`src/rtl/cdb_arbiter.sv`:
```
`default_nettype none
// ============================================================================
// Module   : cdb_arbiter
// Purpose  : Round-robin common-data-bus arbiter; registers one winning
//            result per cycle onto the broadcast triple (BCEN/BClabel/BCdata).
// Revision : 1.0 - initial release
// ============================================================================
module cdb_arbiter #(
    parameter int NUM_REQ = 4,
    parameter int LABEL_W = 5,
    parameter int DATA_W  = 32
) (
    input  logic                       clk,
    input  logic                       RST,
    input  logic [NUM_REQ-1:0]         req_valid,
    input  logic [NUM_REQ*LABEL_W-1:0] req_label,
    input  logic [NUM_REQ*DATA_W-1:0]  req_data,
    output logic [NUM_REQ-1:0]         grant,
    output logic                       BCEN,
    output logic [LABEL_W-1:0]         BClabel,
    output logic [DATA_W-1:0]          BCdata,
    output logic                       bad_label,
    output logic [15:0]                bc_count
);

    localparam int c_PTR_W = (NUM_REQ > 1) ? $clog2(NUM_REQ) : 1;

    logic [c_PTR_W-1:0] r_ptr;
    logic               r_bcen;
    logic [LABEL_W-1:0] r_label;
    logic [DATA_W-1:0]  r_data;
    logic               r_bad;
    logic [15:0]        r_cnt;

    logic [LABEL_W-1:0] w_lbl [NUM_REQ];
    logic [DATA_W-1:0]  w_dat [NUM_REQ];
    logic [NUM_REQ-1:0] w_elig;
    logic [NUM_REQ-1:0] w_zero;
    logic               w_found_hi;
    logic               w_found_lo;
    logic [c_PTR_W-1:0] w_win_hi;
    logic [c_PTR_W-1:0] w_win_lo;
    logic               w_found;
    logic [c_PTR_W-1:0] w_win;
    logic [c_PTR_W-1:0] w_ptr_nxt;

    genvar gi;
    generate
        for (gi = 0; gi < NUM_REQ; gi++) begin : g_req
            assign w_lbl[gi]  = req_label[gi*LABEL_W +: LABEL_W];
            assign w_dat[gi]  = req_data[gi*DATA_W +: DATA_W];
            assign w_elig[gi] = req_valid[gi] && (w_lbl[gi] != '0);
            assign w_zero[gi] = req_valid[gi] && (w_lbl[gi] == '0);
            assign grant[gi]  = w_found && (w_win == c_PTR_W'(gi));
        end
    endgenerate

    // Rotating priority as two fixed-priority scans: lowest eligible index at
    // or above the pointer wins, otherwise wrap to the lowest eligible index.
    always_comb begin
        w_found_hi = 1'b0;
        w_found_lo = 1'b0;
        w_win_hi   = '0;
        w_win_lo   = '0;
        for (int i = NUM_REQ - 1; i >= 0; i--) begin
            if (w_elig[i] && (c_PTR_W'(i) >= r_ptr)) begin
                w_found_hi = 1'b1;
                w_win_hi   = c_PTR_W'(i);
            end
            if (w_elig[i]) begin
                w_found_lo = 1'b1;
                w_win_lo   = c_PTR_W'(i);
            end
        end
    end

    assign w_found   = w_found_hi | w_found_lo;
    assign w_win     = w_found_hi ? w_win_hi : w_win_lo;
    assign w_ptr_nxt = (w_win == c_PTR_W'(NUM_REQ - 1)) ? '0 : (w_win + c_PTR_W'(1));

    always_ff @(posedge clk or posedge RST) begin
        if (RST) begin
            r_ptr   <= '0;
            r_bcen  <= 1'b0;
            r_label <= '0;
            r_data  <= '0;
            r_bad   <= 1'b0;
            r_cnt   <= '0;
        end else begin
            r_bcen <= w_found;
            if (w_found) begin
                r_label <= w_lbl[w_win];
                r_data  <= w_dat[w_win];
                r_ptr   <= w_ptr_nxt;
                r_cnt   <= r_cnt + 16'd1;
            end
            if (|w_zero) begin
                r_bad <= 1'b1;
            end
        end
    end

    assign BCEN      = r_bcen;
    assign BClabel   = r_label;
    assign BCdata    = r_data;
    assign bad_label = r_bad;
    assign bc_count  = r_cnt;

endmodule
`default_nettype wire

```
`config.mk`:
```
export PLATFORM = asap7
export DESIGN_NAME = cdb_arbiter
export DESIGN_NICKNAME = d
export VERILOG_FILES = /design/src/rtl/cdb_arbiter.sv
export SDC_FILE = /design/constraint.sdc
export NUM_CORES = 1
export LEC_CHECK = 0
export BUFFER_PORTS_ARGS = -buffer_cell BUFx2_ASAP7_75t_R
export CORE_ASPECT_RATIO = 0.8
export CORE_MARGIN = 1
export CORE_UTILIZATION = 45
export CORNER = BC
export DETAILED_ROUTE_END_ITERATION = 16
export PLACE_DENSITY = 0.75
export SLEW_MARGIN = 20
export SYNTH_ARGS = -nofsm -noshare
export SYNTH_HDL_FRONTEND = slang
export SYNTH_SLANG_ARGS = --single-unit
```
`constraint.sdc`:
```
# times in ps, capacitances in fF
create_clock -name clk -period 590 [get_ports clk]
set_input_delay 88.5 -clock clk [delete_from_list [all_inputs] [get_ports clk]]
set_output_delay 88.5 -clock clk [all_outputs]
set_load 3 [all_outputs]
```
==> results of run 1 <==
-- path summary, 6_finish.rpt --
| check | from | end | depth (start not counted) |
|---|---|---|---|
| worst max-delay path | req_label[15] | grant[0] | 9 |
| worst min-delay path | bc_count[11] | bc_count[11] | 1 |
| worst max register to register | r_ptr[0] | BCdata[13] | 7 |
| worst min register to register | bc_count[11] | bc_count[11] | 1 |
| max in group asynchronous | RST | BClabel[0] | 2 |
| min in group asynchronous | RST | BCdata[17] | 2 |
-- cell type report --
class | count | area (sq um)
Multi-Input combinational cell | 364 | 39.86
Tie cell | 57 | 2.493
Sequential cell | 57 | 21.61
Clock buffer | 14 | 1.866
Inverter | 63 | 2.770
Tap cell | 80 | 2.333
Timing Repair Buffer | 216 | 15.80
Clock inverter | 2 | 0.1895
Fill cell | 805 | 60.04
-- stage by stage --
step	total power (uW)	utilization	cells	hold slack, ps	setup WS [ps]
floorplan	850.1	-	576	40.47	245.7
global placement	973.6	0.5775	837	42.12	177.8
detailed placement	979.9	0.5775	837	42.70	172.5
CTS	1120	0.5915	853	42.92	171.7
global route	1155	0.5915	853	45.46	163.6
finish	1116	0.5915	853	42.78	171.6
-- layer usage --
| layer | vias up | track usage | routed length [um] |
|---|---|---|---|
| M4 | 128 | 0.04709 | 204 |
| M5 | 0 | 0.03375 | 95 |
| M6 | 0 | 0 | 0 |
| M3 | 405 | 0.1786 | 715 |
| M1 | 2127 | - | - |
| M7 | - | 0 | 0 |
| M2 | 2814 | 0.2151 | 605 |
-- logic make-up after synthesis --
| logic type | synth area share |
|---|---|
| AND/OR/NAND/NOR | 0.2900 |
| AO/OA/AOI/OAI | 0.2768 |
| buffers and inverters | 0.08482 |
| XOR/XNOR | 0.02625 |
| other | 0.0006508 |
| flip-flops | 0.3215 |
-- Yosys cell counts --
library cell / count
AND2x2: 157
OR4x1: 3
OA31x2: 37
AO22x1: 3
AO32x1: 3
AO211x2: 1
BUFx3: 7
BUFx2: 24
OR5x1: 7
OAI22x1: 1
AO22x2: 1
OR2x2: 2
NOR2x1: 1
OR3x1: 7
OAI21x1: 3
XNOR2x2: 11
NAND2x1: 41
AOI211x1: 2
AO21x1: 2
OA22x2: 1
BUFx6f: 4
AOI22x1: 3
DFFASRHQNx1: 57
TIEHIx1: 1
AOI21x1: 2
INVx1: 63
OA21x2: 74
AND3x1: 2
-- state kept, by name (all words and copies together), names as in the netlist --
signal,count
BCdata,32
bc_count,16
BClabel,5
r_ptr,2
BCEN,1
bad_label,1
-- power by group through the flow --
stage	logic [uW]	registers, uW	clock network (uW)
floorplan	551	299	0
global placement	669	305	0
detailed placement	673	307	0
CTS	675	304	142
global route	700	308	146
finish	673	304	139
==> out/metrics.cfg, run 1 <==
[clock_network]
numCtsBuffers=9
cts_hold_repair.buffers=0
clkTransAtPathRegs_ps=16
clock_latency_ps=46
cts_setup_buffers=0
cts-resized-gates=0
cts_root_buf=BUFx4
clockBufferDepth=2
clkSinkCount=57
tritoncts=built
htreeDepth=3

[critical_path]
cp.arrival_ps=330
worstPathMaxFanout=26
cp_top_family=simple AND/OR/NAND/NOR gates
end_kind=primary output
path_buf_inv=4
cp_common_cell=BUFx2
critical_path_class=input port to primary output
start_kind=input port
cp_slowest_cell=OR5x1
regToRegSetupSlack_ps=301
crit_chain=BUFx2 > OR5x1 > AO22x2 > NAND2x1 > OAI22x1 > BUFx3 > OR3x1 > INVx1 > BUFx2
slowest_delay_ps=51
crit_required_ps=501

[floorplan]
io_pins=213
core_sq_um=147.0
die_area_sq_um=202.6
start_util=0.4573
die_h_um=12.93
die_x_um=15.66
rows=40

[global_route]
grt_pass1_wl_mm=2.497
track_usage=0.09606
grt_overflow=0
grt_max_degree=78
grt_pass1_vias=5410

[yosys]
yosysUniqueCellTypes=28
synth_top_cell_area_share=0.3215
syn_area_sq_um=67.21
avgSynthCellArea_sq_um=0.1293
netlist_instances=520
ys_warn_count=1
synth_top_cells_by_area=DFFASRHQNx1, AND2x2, OA31x2
synth_area_leader_cell=DFFASRHQNx1
ys_seq_area_frac=0.3215
ys_ff_latch=57

[sta]
slew_viol_final=0
slew_headroom=0.4001
grt_setup_unrepaired=no
final.setup.tns_ps=0
max_freq_ghz=2.390
tightest_slew_ps=192.0
fin_crit_ps=418.4
final-setup-viol-count=0
clock_skew_ps=2.519
timing.final.crit_share=0.7092
finalHoldViolCount=0

[outcome]
status=finished clean

[final_layout]
final_cell_mix=BUFx2, AND2x2, OA21x2
drive_gt1_frac=0.6688
area_growth_pct=29.33
final_cell_area_sq_um=86.93
antenna_cells=0
mostFrequentLayoutCell=BUFx2
num-nets-final=922

[power]
clkPwrFrac=0.125
p_leak_uw=0.05026
p_int_uw=694.6
seqPwrFrac=0.272
p_switching_uw=421.3
swShare=0.3775
ir_drop_uv=2944
power_density_nw_per_um2=12840
comb_power_share=0.603

[route]
drtAntennaViolNets=0
drc_errors=0
wl_mm=1.620
num_vias=5474
detail_route.vias_per_cell=6.417
wl_per_cell_um=1.899
drtIter0Drc=130
drt-pass1-iter-count=4

[placement]
dpl_cell_area_sq_um=84.87
portBuffers=212
dpl.hpwl_mm=1.261
place_congestion=0.5620

[run]
maxCapViolCount=0

[min_path]
hp-class=flip-flop to flip-flop

(Power assumes the default switching activity.)
==> run 2, diff against run 1 <==
--- a/config.mk
+++ b/config.mk
@@ -5,13 +5,14 @@
 export SDC_FILE = /design/constraint.sdc
 export NUM_CORES = 1
 export LEC_CHECK = 0
+export ABC_AREA = 1
 export BUFFER_PORTS_ARGS = -buffer_cell BUFx2_ASAP7_75t_R
 export CORE_ASPECT_RATIO = 0.8
 export CORE_MARGIN = 1
 export CORE_UTILIZATION = 45
 export CORNER = BC
 export DETAILED_ROUTE_END_ITERATION = 16
-export PLACE_DENSITY = 0.75
+export PLACE_DENSITY = 0.77
 export SLEW_MARGIN = 20
 export SYNTH_ARGS = -nofsm -noshare
 export SYNTH_HDL_FRONTEND = slang
==> constraint.sdc (replaced) <==
# times in ps, capacitances in fF
create_clock -name clk -period 350 [get_ports clk]
set_input_delay 52.5 -clock clk [delete_from_list [all_inputs] [get_ports clk]]
set_output_delay 52.5 -clock clk [all_outputs]
set_load 3 [all_outputs]
==> run 2 against run 1 <==
  * Synthesized cell count increased by 15%
  * Count of clock-buffer cells in the layout decreased by 5
  * Cell count increased by 12%
  * Register-to-register slack got worse by 220 ps
  * Routed wire length increased by 4.8%
  * Combinational power increased by 68%
  * Critical path type is now flip-flop to primary output
  * Highest routed layer unchanged
==> out/metrics.cfg, run 2 <==
[global_route]
grt_overflow=0  ; unchanged
grt_max_degree=58  ; was 78
grt_pass1_vias=5757  ; was 5,410
track_usage=0.09716  ; was 0.09606
grt_pass1_wl_mm=2.737  ; was 2.497 mm

[clock_network]
clkSinkCount=57  ; unchanged
cts_setup_buffers=0  ; unchanged
clockBufferDepth=2  ; unchanged
cts_hold_repair.buffers=0  ; unchanged
htreeDepth=3  ; unchanged
tritoncts=built  ; unchanged
clkTransAtPathRegs_ps=17  ; was 16 ps
numCtsBuffers=9  ; unchanged
clock_latency_ps=47  ; was 46 ps
cts_root_buf=BUFx4  ; unchanged
cts-resized-gates=0  ; unchanged

[floorplan]
die_area_sq_um=219.2  ; was 202.6 sq um
die_h_um=13.44  ; was 12.93 um
core_sq_um=161.7  ; was 147.0 sq um
rows=42  ; was 40
start_util=0.4556  ; was 0.4573
die_x_um=16.30  ; was 15.66 um
io_pins=213  ; unchanged

[power]
p_leak_uw=0.04996  ; was 0.05026 uW
ir_drop_uv=6051  ; was 2944 uV
power_density_nw_per_um2=19070  ; was 12,840 nW/um^2

[sta]
finalHoldViolCount=0  ; unchanged
grt_setup_unrepaired=no  ; unchanged
clock_skew_ps=2.644  ; was 2.519 ps
timing.final.crit_share=0.9218
slew_viol_final=0  ; unchanged
tightest_slew_ps=213.6  ; was 192.0 ps
slew_headroom=0.3325  ; was 0.4001
whs_ps=18.85  ; was 42.78 ps
max_freq_ghz=3.100
final-setup-viol-count=0  ; unchanged
fin_crit_ps=322.6
final.setup.tns_ps=0  ; unchanged

[final_layout]
largest_reg_flops=32  ; unchanged
num-nets-final=1017  ; was 922
final_cell_count_no_fill=952  ; was 853
nFillCells=950  ; was 805
area_growth_pct=25.83  ; was 29.33%
register_area_sq_um=21.61  ; unchanged
drive_gt1_frac=0.3329  ; was 0.6688
antenna_cells=0  ; unchanged
multi_input_area_sq_um=43.42  ; was 39.86 sq um
final_cell_mix=BUFx2, NAND2x1, AOI21x1  ; was BUFx2, AND2x2, OA21x2
mostFrequentLayoutCell=BUFx2  ; unchanged

[route]
drtIter0Drc=63  ; was 130
wl_mm=1.698  ; was 1.620 mm
drt-pass1-iter-count=4  ; unchanged
detail_route.vias_per_cell=6.134  ; was 6.417
drtAntennaViolNets=0  ; unchanged
drc_errors=0  ; unchanged
num_vias=5840  ; was 5,474
wl_per_cell_um=1.784  ; was 1.899 um

[yosys]
synth_top_cells_by_area=DFFASRHQNx1, NAND2x1, AOI21x1  ; was DFFASRHQNx1, AND2x2, OA31x2
ys.flop_type=DFFASRHQNx1  ; unchanged
netlist_instances=600  ; was 520
avgSynthCellArea_sq_um=0.1228  ; was 0.1293 sq um
ys_seq_area_frac=0.2933  ; was 0.3215
synth_top_cell_area_share=0.2933  ; was 0.3215
synth-async-reset-ratio=1.000  ; unchanged
yosysUniqueCellTypes=30  ; was 28
synth_area_leader_cell=DFFASRHQNx1  ; unchanged
ys_ff_latch=57  ; unchanged
ys_warn_count=1  ; unchanged
synth_commonest_cells=NAND2x1, AOI21x1, INVx1  ; was AND2x2, OA21x2, INVx1
syn_area_sq_um=73.66  ; was 67.21 sq um
yosysMostFrequentCell=NAND2x1  ; was AND2x2

[critical_path]
worstPathMaxFanout=16  ; was 26
start_kind=flip-flop  ; was input port
critical_path_class=flip-flop to primary output  ; was input port to primary output
crit_required_ps=298  ; was 501 ps
cp.arrival_ps=270  ; was 330 ps
end_kind=primary output  ; unchanged

[placement]
place_congestion=0.5777  ; was 0.5620
dpl.hpwl_mm=1.363  ; was 1.261 mm
portBuffers=212  ; unchanged
dp_cells=936  ; was 837

[run]
maxCapViolCount=0  ; unchanged

[outcome]
status=finished clean  ; unchanged

[min_path]
hp-class=input port to flip-flop  ; was flip-flop to flip-flop

-- run 2: through the flow --
| stage | setup slack (ps) | area [sq um] | utilization | total power [uW] |
|---|---|---|---|---|
| final | 27.37 | 92.69 | 0.5733 | 1768 |
| after global routing | 17.23 | 92.69 | 0.5733 | 1844 |
| after CTS | 27.88 | 92.69 | 0.5733 | 1780 |
| after detailed placement | 53.34 | 90.92 | 0.5624 | 1594 |
| after global placement | 57.43 | 90.92 | 0.5624 | 1587 |
| after floorplan | 90.01 | 76.11 | - | 1413 |
-- run 2: logic make-up (layout without fill, tap and decap cells) --
family	after synthesis	in the layout	synth area share
XOR/XNOR	12	12	0.02613
flip-flops	57	57	0.2933
AND/OR/NAND/NOR	276	276	0.3494
other	1	57	0.0005938
buffers and inverters	118	330	0.1166
AO/OA/AOI/OAI	136	136	0.2140
-- run 2: report_power, final --
part	switching [uW]	total (uW)	internal (uW)
Sequential	50.0	446	396
Combinational	722	1130	413
Clock	112	187	75.0
-- run 2: path summary, 6_finish.rpt --
| kind | startpoint | endpoint | slack [ps] | cells after the start |
|---|---|---|---|---|
| max | r_ptr[1] | grant[3] | 27 | 8 |
| min | req_data[19] | BCdata[19] | 19 | 3 |
| max reg2reg | r_ptr[1] | BCdata[22] | 78 | 11 |
| min reg2reg | BCdata[19] | BCdata[19] | 48 | 3 |
| max in group asynchronous | RST | BCdata[25] | 258 | 2 |
| min in group asynchronous | RST | BCdata[8] | 41 | 2 |
-- run 2: layer usage --
metal  wire [um]  vias up  track usage  part of all wire
M7             0        -            0                 0
M6             0        0            0                 0
M5           110        0      0.03830             0.065
M4           272      126      0.05746              0.16
M3           709      418       0.1703              0.42
M2           605     2981       0.2158              0.36
M1             -     2315            -                 -
-- run 2: area by class of cell --
class,instances,area share
clock inverter,7,0.009124
tap,84,0.02643
tie,57,0.02690
timing repair buffer,226,0.1831
sequential,57,0.2331
multi-input combinational,424,0.4685
inverter,88,0.04294
clock buffer,9,0.009910
-- run 2: worst max-delay path, stage by stage (launching register included) --
cell and delay (ps):
DFFASRHQNx1 54, NOR2x1 16, INVx1 13, AOI21x1 16, INVx3 10, OAI21x1 28
BUFx3 40, NOR2x2 18, BUFx2 21
==> run 3, diff against run 2 <==
==> constraint.sdc (replaced) <==
# times in ps, capacitances in fF
create_clock -name clk -period 350 [get_ports clk]
set_input_delay 35 -clock clk [delete_from_list [all_inputs] [get_ports clk]]
set_output_delay 35 -clock clk [all_outputs]
set_load 3 [all_outputs]
==> run 3 against run 2 <==
  * Sequential cell count stayed put
  * Count of clock-buffer cells in the layout increased by 2
  * Sequential share of layout area is essentially flat
  * Sequential power is essentially flat
  * Register-to-register slack is essentially flat
  * Non-clock buffer count rose by 1
  * Total power up 1.0%
  * Cell count is 0.11% higher
  * Cell area about the same
  * First-iteration DRC count up 48%
  * Largest cell class unchanged
==> out/metrics.cfg, run 3 (same netlist as run 2, synthesis figures left out) <==
[power]
power_density_nw_per_um2=19260  ; was 19,070 nW/um^2
p_int_uw=912.8  ; was 883.3 uW
seqPwrFrac=0.249  ; was 0.252
p_leak_uw=0.05011  ; was 0.04996 uW
ir_drop_uv=6358  ; was 6051 uV
swShare=0.4888  ; was 0.5003
clkPwrFrac=0.116  ; was 0.106
p_switching_uw=872.8  ; was 884.6 uW
comb_power_share=0.635  ; was 0.642

[sta]
grt_setup_unrepaired=no  ; unchanged
slew_viol_final=0  ; unchanged
slew_headroom=0.3780  ; was 0.3325
finalHoldViolCount=0  ; unchanged
final.setup.tns_ps=0  ; unchanged
tightest_slew_ps=199.0  ; was 213.6 ps
whs_ps=2.300  ; was 18.85 ps
clock_skew_ps=2.817  ; was 2.644 ps
timing.final.crit_share=0.9233  ; was 0.9218
max_freq_ghz=3.094  ; was 3.100 GHz
final-setup-viol-count=0  ; unchanged
fin_crit_ps=323.2  ; was 322.6 ps

[critical_path]
crit_required_ps=315  ; was 298 ps
path_buf_inv=4  ; unchanged
crit_chain=NOR2x1 > INVx1 > AOI21x1 > INVx3 > NOR2x2 > AOI21x1 > BUFx6f > NOR2x2 > BUFx2  ; was NOR2x1 > INVx1 > AOI21x1 > INVx3 > OAI21x1 > BUFx3 > NOR2x2 > BUFx2
cp.arrival_ps=288  ; was 270 ps
worstPathMaxFanout=18  ; was 16
start_kind=flip-flop  ; unchanged
cp_top_family=buffers and inverters  ; unchanged
crit_cells=9  ; was 8
cp_slowest_cell=DFFASRHQNx1  ; unchanged
end_kind=primary output  ; unchanged
slowest_delay_ps=52  ; was 54 ps
reg2reg_depth=11  ; unchanged
critical_path_class=flip-flop to primary output  ; unchanged

[outcome]
status=finished clean  ; unchanged

[placement]
dp_cells=933  ; was 936
place_congestion=0.5760  ; was 0.5777
portBuffers=212  ; unchanged
dpl.hpwl_mm=1.338  ; was 1.363 mm

[final_layout]
fin_util=0.5735  ; was 0.5733
final_cell_mix=BUFx2, NAND2x1, AOI21x1  ; unchanged
num-nets-final=1018  ; was 1,017
mostFrequentLayoutCell=BUFx2  ; unchanged
register_area_sq_um=21.61  ; unchanged
largest_reg_flops=32  ; unchanged
area_growth_pct=25.87  ; was 25.83%
antenna_cells=0  ; unchanged
final_cell_count_no_fill=953  ; was 952
nFillCells=935  ; was 950
drive_gt1_frac=0.3337  ; was 0.3329
multi_input_area_sq_um=43.42  ; unchanged

[clock_network]
clock_latency_ps=46  ; was 47 ps
clockBufferDepth=2  ; unchanged
clkTransAtPathRegs_ps=17  ; about the same
clkSinkCount=57  ; unchanged
cts_root_buf=BUFx4  ; unchanged
htreeDepth=3  ; unchanged
tritoncts=built  ; unchanged
cts_hold_repair.buffers=0  ; unchanged
cts-resized-gates=0  ; unchanged
cts_setup_buffers=0  ; unchanged
numCtsBuffers=9  ; unchanged

[route]
m2_length_um=611  ; was 605 um
wl_per_cell_um=1.776  ; was 1.784 um
drt-pass1-iter-count=4  ; unchanged
detail_route.vias_per_cell=6.184  ; was 6.134
drc_errors=0  ; unchanged
m4WireLength_um=251  ; was 272 um
wl_mm=1.693  ; was 1.698 mm
dr_wl_m3_um=717  ; was 709 um
drtAntennaViolNets=0  ; unchanged
num_vias=5893  ; was 5,840
drtIter0Drc=93  ; was 63
maxUsedRoutingLayer=M5  ; unchanged

[floorplan]
die_h_um=13.44  ; unchanged
die_x_um=16.30  ; unchanged
die_area_sq_um=219.2  ; unchanged
start_util=0.4556  ; unchanged
io_pins=213  ; unchanged
rows=42  ; unchanged
core_sq_um=161.7  ; unchanged

[global_route]
grt_pass1_vias=5855  ; was 5,757
grt_max_degree=63  ; was 58
grt_pass1_wl_mm=2.755  ; was 2.737 mm
grt_overflow=0  ; unchanged
track_usage=0.09766  ; was 0.09716

[run]
maxCapViolCount=0  ; unchanged

[min_path]
hp-class=input port to flip-flop  ; unchanged
whs_path_depth=3  ; unchanged

-- run 3: cell types whose count changed in the layout (fill, tap and decap cells not counted), sizes merged --
| cell | change |
|---|---|
| CKINVDC | -1 |
| INV | -1 |
| BUF | +3 |
-- run 3: per-layer routing --
layer | vias to the layer above | global-route usage
M1 | 2317 | -
M4 | 126 | 0.05656
M7 | - | 0
M2 | 3037 | 0.2130
M5 | 0 | 0.03962
M3 | 413 | 0.1746
M6 | 0 | 0
-- run 3: area by class of cell --
type | count | area share
Clock buffer | 11 | 0.01431
Clock inverter | 5 | 0.004718
Inverter | 88 | 0.04293
Multi-Input combinational cell | 424 | 0.4683
Sequential cell | 57 | 0.2331
Tap cell | 84 | 0.02642
Tie cell | 57 | 0.02689
Timing Repair Buffer | 227 | 0.1834
-- run 3: worst reg2reg max path: cells and delay by family (launching register included) --
family | cells | stage delay [ps]
AOI/OAI and AO/OA | 4 | 85
buffers and inverters | 3 | 63
DFF | 1 | 52
and+or+nand+nor | 4 | 58
-- run 3: final timing paths --
path                               from         end  slack (ps)
max                            r_ptr[1]    grant[3]          27
min                        req_data[19]  BCdata[19]           2
max reg2reg                    r_ptr[1]  BCdata[31]          78
min reg2reg                  BCdata[25]  BCdata[25]          48
max in group asynchronous           RST    r_ptr[1]         280
min in group asynchronous           RST   BCdata[8]          27
-- run 3: per-stage QoR --
stage                     total power, uW  area (sq um)  setup WS, ps
final                                1786         92.71         26.83
after CTS                            1797         92.42         27.15
after global routing                 1864         92.71         15.73
after global placement               1584         90.66         78.31
after floorplan                      1413         76.11         117.3
after detailed placement             1591         90.66         75.11
-- run 3: power groups by stage --
stage / logic [uW] / clock network [uW] / registers, uW
floorplan: 967 / 0 / 447
global placement: 1130 / 0 / 451
detailed placement: 1140 / 0 / 453
CTS: 1140 / 210 / 446
global route: 1200 / 218 / 450
finish: 1130 / 206 / 445
